**src/rtl/cache_mem_arbiter_if.sv**
```systemverilog
// Bundles the I-cache, D-cache and RAM signals of the cache/memory arbiter.
// The arbiter uses the master view; the caches and RAM model use the slave view.
interface cache_mem_arbiter_if;
    logic        iREN;
    logic [31:0] iaddr;
    logic        iwait;
    logic [31:0] iload;
    logic        dREN;
    logic        dWEN;
    logic [31:0] daddr;
    logic [31:0] dstore;
    logic        dwait;
    logic [31:0] dload;
    logic        ramREN;
    logic        ramWEN;
    logic [31:0] ramaddr;
    logic [31:0] ramstore;
    logic [31:0] ramload;
    logic [1:0]  ramstate;
    logic        err;

    modport master (
        input  iREN, iaddr, dREN, dWEN, daddr, dstore, ramload, ramstate,
        output iwait, iload, dwait, dload, ramREN, ramWEN, ramaddr, ramstore, err
    );

    modport slave (
        output iREN, iaddr, dREN, dWEN, daddr, dstore, ramload, ramstate,
        input  iwait, iload, dwait, dload, ramREN, ramWEN, ramaddr, ramstore, err
    );
endinterface

```
**src/rtl/cache_mem_arbiter.sv**
```systemverilog
// Arbitrates one RAM port between I-cache and D-cache; D wins unless I has starved STARVE_MAX D grants.
// Latency: grant registered one cycle after request, completion on the first RAM ACCESS cycle (min 2 cycles).
// Backpressure: requesters stall on iwait/dwait; RAM BUSY/FREE/ERROR holds the grant and re-drives the RAM.
module cache_mem_arbiter #(
    parameter int STARVE_MAX = 4
) (
    input  logic                 CLK,
    input  logic                 nRST,
    cache_mem_arbiter_if.master  bus
);
    localparam int CW = (STARVE_MAX < 1) ? 1 : $clog2(STARVE_MAX + 1);
    localparam logic [CW-1:0] STARVE_LIM = CW'(STARVE_MAX);
    localparam logic [1:0] RAM_ACCESS = 2'd2;
    localparam logic [1:0] RAM_ERROR  = 2'd3;

    typedef enum logic [1:0] {IDLE, IGRANT, DGRANT} state_t;

    state_t          state_q, state_d;
    logic [CW-1:0]   starve_q, starve_d;
    logic            err_q, err_d;
    logic            d_req;
    logic            ram_done;

    assign d_req    = bus.dREN | bus.dWEN;
    assign ram_done = (bus.ramstate == RAM_ACCESS);

    always_comb begin
        state_d  = state_q;
        starve_d = starve_q;
        err_d    = err_q | (bus.ramstate == RAM_ERROR);
        case (state_q)
            IDLE: begin
                if (d_req) begin
                    state_d = (bus.iREN && starve_q == STARVE_LIM) ? IGRANT : DGRANT;
                end else if (bus.iREN) begin
                    state_d = IGRANT;
                end
            end
            IGRANT: begin
                // A withdrawn request abandons the grant without touching the starve count.
                if (!bus.iREN) begin
                    state_d = IDLE;
                end else if (ram_done) begin
                    state_d  = IDLE;
                    starve_d = '0;
                end
            end
            DGRANT: begin
                if (!d_req) begin
                    state_d = IDLE;
                end else if (ram_done) begin
                    state_d = IDLE;
                    if (!bus.iREN) begin
                        starve_d = '0;
                    end else if (starve_q != STARVE_LIM) begin
                        starve_d = starve_q + CW'(1);
                    end
                end
            end
            default: state_d = IDLE;
        endcase
    end

    always_ff @(posedge CLK or negedge nRST) begin
        if (!nRST) begin
            state_q  <= IDLE;
            starve_q <= '0;
            err_q    <= 1'b0;
        end else begin
            state_q  <= state_d;
            starve_q <= starve_d;
            err_q    <= err_d;
        end
    end

    // RAM side follows the live inputs of the granted requester so ERROR cycles retry the same access.
    always_comb begin
        bus.ramREN   = 1'b0;
        bus.ramWEN   = 1'b0;
        bus.ramaddr  = '0;
        bus.ramstore = '0;
        case (state_q)
            IGRANT: begin
                bus.ramREN  = bus.iREN;
                bus.ramaddr = bus.iaddr;
            end
            DGRANT: begin
                bus.ramWEN   = bus.dWEN;
                bus.ramREN   = bus.dREN & ~bus.dWEN;
                bus.ramaddr  = bus.daddr;
                bus.ramstore = bus.dstore;
            end
            default: ;
        endcase
    end

    assign bus.iwait = bus.iREN & ~((state_q == IGRANT) & ram_done);
    assign bus.dwait = d_req    & ~((state_q == DGRANT) & ram_done);
    assign bus.iload = bus.ramload;
    assign bus.dload = bus.ramload;
    assign bus.err   = err_q;
endmodule

```
**src/flat_wrapper.sv**
```systemverilog
// flat-port wrapper written by rule: the top's interface ports become plain ports
module cache_mem_arbiter_flat 
#(
    parameter int STARVE_MAX = 4
)
  (CLK, nRST, bus_iREN, bus_iaddr, bus_dREN, bus_dWEN, bus_daddr, bus_dstore, bus_ramload, bus_ramstate, bus_iwait, bus_iload, bus_dwait, bus_dload, bus_ramREN, bus_ramWEN, bus_ramaddr, bus_ramstore, bus_err);
  cache_mem_arbiter_if bus_i ();
  input  logic CLK;
  input  logic nRST;
  input wire logic [$bits(bus_i.iREN)-1:0] bus_iREN;
  input wire logic [$bits(bus_i.iaddr)-1:0] bus_iaddr;
  input wire logic [$bits(bus_i.dREN)-1:0] bus_dREN;
  input wire logic [$bits(bus_i.dWEN)-1:0] bus_dWEN;
  input wire logic [$bits(bus_i.daddr)-1:0] bus_daddr;
  input wire logic [$bits(bus_i.dstore)-1:0] bus_dstore;
  input wire logic [$bits(bus_i.ramload)-1:0] bus_ramload;
  input wire logic [$bits(bus_i.ramstate)-1:0] bus_ramstate;
  output wire logic [$bits(bus_i.iwait)-1:0] bus_iwait;
  output wire logic [$bits(bus_i.iload)-1:0] bus_iload;
  output wire logic [$bits(bus_i.dwait)-1:0] bus_dwait;
  output wire logic [$bits(bus_i.dload)-1:0] bus_dload;
  output wire logic [$bits(bus_i.ramREN)-1:0] bus_ramREN;
  output wire logic [$bits(bus_i.ramWEN)-1:0] bus_ramWEN;
  output wire logic [$bits(bus_i.ramaddr)-1:0] bus_ramaddr;
  output wire logic [$bits(bus_i.ramstore)-1:0] bus_ramstore;
  output wire logic [$bits(bus_i.err)-1:0] bus_err;
  assign bus_i.iREN = bus_iREN;
  assign bus_i.iaddr = bus_iaddr;
  assign bus_i.dREN = bus_dREN;
  assign bus_i.dWEN = bus_dWEN;
  assign bus_i.daddr = bus_daddr;
  assign bus_i.dstore = bus_dstore;
  assign bus_i.ramload = bus_ramload;
  assign bus_i.ramstate = bus_ramstate;
  assign bus_iwait = bus_i.iwait;
  assign bus_iload = bus_i.iload;
  assign bus_dwait = bus_i.dwait;
  assign bus_dload = bus_i.dload;
  assign bus_ramREN = bus_i.ramREN;
  assign bus_ramWEN = bus_i.ramWEN;
  assign bus_ramaddr = bus_i.ramaddr;
  assign bus_ramstore = bus_i.ramstore;
  assign bus_err = bus_i.err;
  cache_mem_arbiter #(.STARVE_MAX(STARVE_MAX)) u_core (.CLK(CLK), .nRST(nRST), .bus(bus_i));
endmodule
```
**config.mk**
```make
export PLATFORM = ihp-sg13g2
export DESIGN_NAME = cache_mem_arbiter_flat
export DESIGN_NICKNAME = d
export VERILOG_FILES = /design/src/rtl/cache_mem_arbiter_if.sv /design/src/rtl/cache_mem_arbiter.sv /design/src/flat_wrapper.sv
export SDC_FILE = /design/constraint.sdc
export NUM_CORES = 1
export LEC_CHECK = 0
export BUFFER_PORTS_ARGS = -buffer_cell sg13g2_buf_4
export CAP_MARGIN = 30
export CORE_MARGIN = 17
export CORE_UTILIZATION = 30
export CTS_CLUSTER_SIZE = 8
export DETAILED_ROUTE_END_ITERATION = 8
export PLACE_DENSITY = 0.95
export SLEW_MARGIN = 20
export SYNTH_ARGS = -nofsm -noshare
export SYNTH_HDL_FRONTEND = slang
export SYNTH_SLANG_ARGS = --single-unit
export TNS_END_PERCENT = 20
```
**constraint.sdc**
```tcl
create_clock -name CLK -period 1.4 [get_ports CLK]
set_input_delay 0.28 -clock CLK [delete_from_list [all_inputs] [get_ports CLK]]
set_output_delay 0.28 -clock CLK [all_outputs]
set_load 0.1 [all_outputs]
```
; Word level (Yosys, flattened, before mapping)
; Index checks and enable logic that the tools add are counted.
[word_totals]
ff_bits = 6
wordCells = 48
inputBits = 135
out_inout_bits = 133
mem_bits_rw = 0
romBits = 0
memories = 0
latchBits = 0
[classes]
muxes = 18
n_bitwise = 10
addsub = 1
eq_ne = 12
n_div = 0
order_cmp = 0
multipliers = 0
n_shift = 0
n_reduce_logical = 4
[op_table]
columns = cell, n
row1 = $pmux W32 S2, 1
row2 = $mux W32, 1
row3 = $mux W3, 6
row4 = $mux W2, 6
row5 = $eq A2 B2 Y1 const B, 3
row6 = $ne A2 B1 Y1 const B, 3
row7 = $ne A3 B2 Y1 const B, 2
row8 = $pmux W2 S3, 1
row9 = $pmux W3 S2, 1
row10 = $reduce_and A6 Y1, 1
row11 = $and A1 B1 Y1, 5
row12 = $add A3 B1 Y3 const B, 1
row13 = $eq A3 B3 Y1 const B, 1
row14 = $ne A3 B3 Y1 const B, 1
row15 = $not A1 Y1, 3
row16 = $eq A2 B1 Y1 const B, 1
row17 = $logic_not A2 Y1, 1
row18 = $ne A2 B2 Y1 const B, 1
row19 = $or A1 B1 Y1, 2
row20 = $pmux W1 S2, 1
row21 = $reduce_bool A2 Y1, 1
row22 = $logic_and A1 B1 Y1, 1
row23 = $mux W1, 1

; Depth between registers and ports, before layout
[logic_depth]
word_depth = 6
ltp_mapped = 5
depth_no_buf = 4

; Worst setup path before layout
; No wires, ideal clock.
[synth_path]
path_kind = register to output
from = reg u_core.state_q[0]
to = out bus_iwait
path_slack_ns = 0.008
arrival_time_ns = 1.112
path_stages_with_launch = 5
required_ns = 1.120
n_path_buf = 2
path_cell_list = dfrbpq_1 -> nor2b_1 -> buf_2 -> buf_2 -> a21oi_1
[synth_via]
elab_chain_cells = 4
[synth_lines]
columns = element, line
row1 = from (decl), cache_mem_arbiter.sv:18  ; state_t state_q, state_d;
row2 = from (signal assigned), cache_mem_arbiter.sv:70  ; state_q <= state_d;
row3 = $eq A2 B1 Y1, cache_mem_arbiter.sv:97  ; assign bus.iwait = bus.iREN & ~((state_q == IGRANT) & ram_done);
row4 = $and A1 B1 Y1, cache_mem_arbiter.sv:97
row5 = $not A1 Y1, cache_mem_arbiter.sv:97
row6 = $and A1 B1 Y1, cache_mem_arbiter.sv:97
row7 = to (decl), flat_wrapper.sv:18  ; output wire logic [$bits(bus_i.iwait)-1:0] bus_iwait;
; No other way between the ends.

; Worst setup path in the final report
[layout_path]
from = reg u_core.state_q[0]
to = out bus_ramaddr[23]
[layout_via]
elab_chain_cells = 2
word_cells_on_any_way = 3
classes_between = 2 x eq/ne / 1 x mux
[layout_lines]
columns = element, line
row1 = $eq A2 B2 Y1 / $eq A2 B1 Y1 (equally long branches), cache_mem_arbiter.sv:82  ; case (state_q)
row2 = $pmux W32 S2 *, cache_mem_arbiter.sv:82
row3 = to (decl), flat_wrapper.sv:24  ; output wire logic [$bits(bus_i.ramaddr)-1:0] bus_ramaddr;
; Mark *: on every way between the ends. The rest lies on a longest branch, timed or not.

==> metrics.txt <==
Max Transition Viols Final 0; Crit-path slowest cell dfrbpq_1; Hold Path Sink u_core.bus.err$_DFF_PN0_; worst setup path class reg2out; worst hold start u_core.bus.err$_DFF_PN0_; Die W 117 µm; Synth area leaders buf_1, a22oi_1, and2_1; max-fanout violation count 0; CTS Buf Count 3; worst r2r src u_core.state_q[1]$_DFFE_PN0P_; post-synthesis sequential area ratio 14.2%; CP Cell Sequence nor2b_2 > buf_4 > buf_1 > a22oi_1 > inv_1 > buf_4; final hold slack 0.289 ns; TritonRoute pass-1 iters 4; hpwl dp 8240 µm; Max-Cap Viols 0; Core Region 6550 µm²; DIE AREA 13700 µm²; number of clock sinks seen by CTS 6; Via Count 1666; fmax 0.748 GHz; Final Wtd Congestion 0.587; vias in the first global route 1706; clock buffer depth 2; compound-cell area share of the yosys netlist 22.7%; Final WS setup 0.0632 ns; Crit Path Max Fanout 8; status complete, no violations; post-synthesis mux area share 0%; Crit. End Element primary output; drt wl/cell 27.9 µm; Tmin final 1.34 ns; Congestion Overflow GR 0; DRC Markers 0; Die Y 117 µm; worst reg2reg path endpoint u_core.starve_q[2]$_DFFE_PN0P_; PwrDens 643 nW/µm²; peak supply drop 6.16 mV; ys flop type dfrbpq_1; main combinational cell family by area after synthesis buffers and inverters; Tot GR Track Use 8.60%; Warnings, synthesis 1; # setup viols final 0; Slew HR 92.8%; Via density 4.96; RSZ-0062 raised after global routing true; share of the synthesized area in the top cell type 24.1%; register-to-register setup slack 0.31 ns; Filler cells 349; Period Utilization, post-route 95.5%; Port Buf Inserts 171; Mapped Avg Cell Area 9.52 µm²; CP Launch Type flop; Yosys cell types 23; final hold vios 0; P&R area growth vs syn 112%; DR iter-0 viols 71; latest clock arrival within the worst-skew pair 0.16 ns; commonest non-fill, non-tap cell in the layout buf_4; hold depth 1; largest net degree at the start of global routing 9; I/O pin cnt 268; Tapcells 0; syn nets 353; Core Rows 21; H-tree levels 1; initial core utilization 31.7%; Hold WC Path Type reg2reg; Cells after Synth 218; nets 473; Multi-input gate area 1020 µm²; simple-gate share of the synthesized area 25.4%; Post-DRT Antenna Nets 0; Cell Area, Synth 2080 µm²; Max stage delay on crit path 0.22 ns; DP Area 4120 µm²; FF+latch area 296 µm²; Setup Skew 0.00238 ns; Root Driver buf_4; # hold bufs at CTS 0; most frequent cells in the layout buf_4, and2_1, inv_1; xor and xnor area share after synthesis 0.700%; crit path DAT 1.06 ns; drt total wl 9390 µm; fin area 4400 µm²; initial antenna violation count 0; Setup WS pre-CTS 0.121 ns; CP most frequent cell buf_4; leakage 189 nW; share of layout cells above drive strength 1 57.1%; Yosys reg bits 6; Register-to-Register Path Depth 6; ANT cells 0; Worst Path Required 1.12 ns; Clk pin slew, worst setup/hold paths 0.03 ns; Synth area leader buf_1; Worst Tran Pin Value 0.181 ns; first-pass GRT wire length 13000 µm; CTS tree built
## per-layer routing
metal / share of wire [%] / wire (µm) / GRT usage [%] / vias up
Metal5: 0 / 0 / 0 / -
Metal4: 5.0 / 470 / 0.554 / 0
Metal3: 44 / 4140 / 13.5 / 70
Metal2: 51 / 4780 / 21.4 / 718
Metal1: - / - / - / 878
## where the power goes
group          internal (mW)  switching [mW]
logic                  0.799            1.57
clock network         0.0780          0.0409
registers              0.302          0.0414
## state kept, by name, indices dropped and copies added, names as in the netlist
name             count
u_core.bus.err       1
u_core.starve_q      3
u_core.state_q       2
## worst max-delay path: cells and delay by family (launching register included)
family | cells | cell delay, ns
AO/OA/AOI/OAI | 1 | 0.07
buffers and inverters | 4 | 0.45
flip-flops | 1 | 0.22
AND/OR/NAND/NOR | 1 | 0.15
## metrics by stage
stage	total power, mW	utilization (%)	std cells	TNS, ns
3_5_place_dp	2.56	62.8	332	0
2_1_floorplan	2.25	-	218	0
6_report	2.83	67.2	336	0
3_3_place_gp	2.54	62.8	332	0
4_1_cts	2.69	63.6	335	0
5_1_grt	2.93	67.2	336	-0.0125
## cell type report
| type | instances | area share (%) |
|---|---|---|
| clock buffer | 3 | 0.989 |
| multi-input combinational | 102 | 23.1 |
| sequential | 6 | 6.72 |
| inverter | 34 | 4.20 |
| timing repair buffer | 191 | 65.0 |
## synthesized netlist by cell type, types with 3 or more instances
master	count
o21ai_1	4
buf_2	5
nand2b_1	5
and2_1	35
buf_1	69
inv_1	34
dfrbpq_1	6
a22oi_1	33
nor2b_1	3
nand3_1	3
a21oi_1	4
## cell families (layout without fill, tap and decap cells)
group,Yosys count,count (layout)
AOI/OAI and AO/OA,44,44
xor gates and xnor gates,1,1
buffers and inverters,110,228
DFF,6,6
and+or+nand+nor,57,57
## what timing repair did
action / 4_1_cts / 5_1_grt
endpoints found under the hold margin: 0 / 0
setup buffers: 0 / 1
endpoints found under the setup margin: 17 / 54
resized for setup: 4 / 34
## how the worst max path moves through the flow
stage | from | endpoint
2_1_floorplan | u_core.state_q[0]$_DFFE_PN0P_ | bus_iwait
3_3_place_gp | u_core.state_q[0]$_DFFE_PN0P_ | bus_ramaddr[24]
3_5_place_dp | u_core.state_q[0]$_DFFE_PN0P_ | bus_ramaddr[18]
4_1_cts | u_core.state_q[0]$_DFFE_PN0P_ | bus_ramaddr[18]
5_1_grt | u_core.state_q[0]$_DFFE_PN0P_ | bus_ramaddr[23]
6_report | u_core.state_q[0]$_DFFE_PN0P_ | bus_ramaddr[23]
Power figures use the tool's default switching activity.
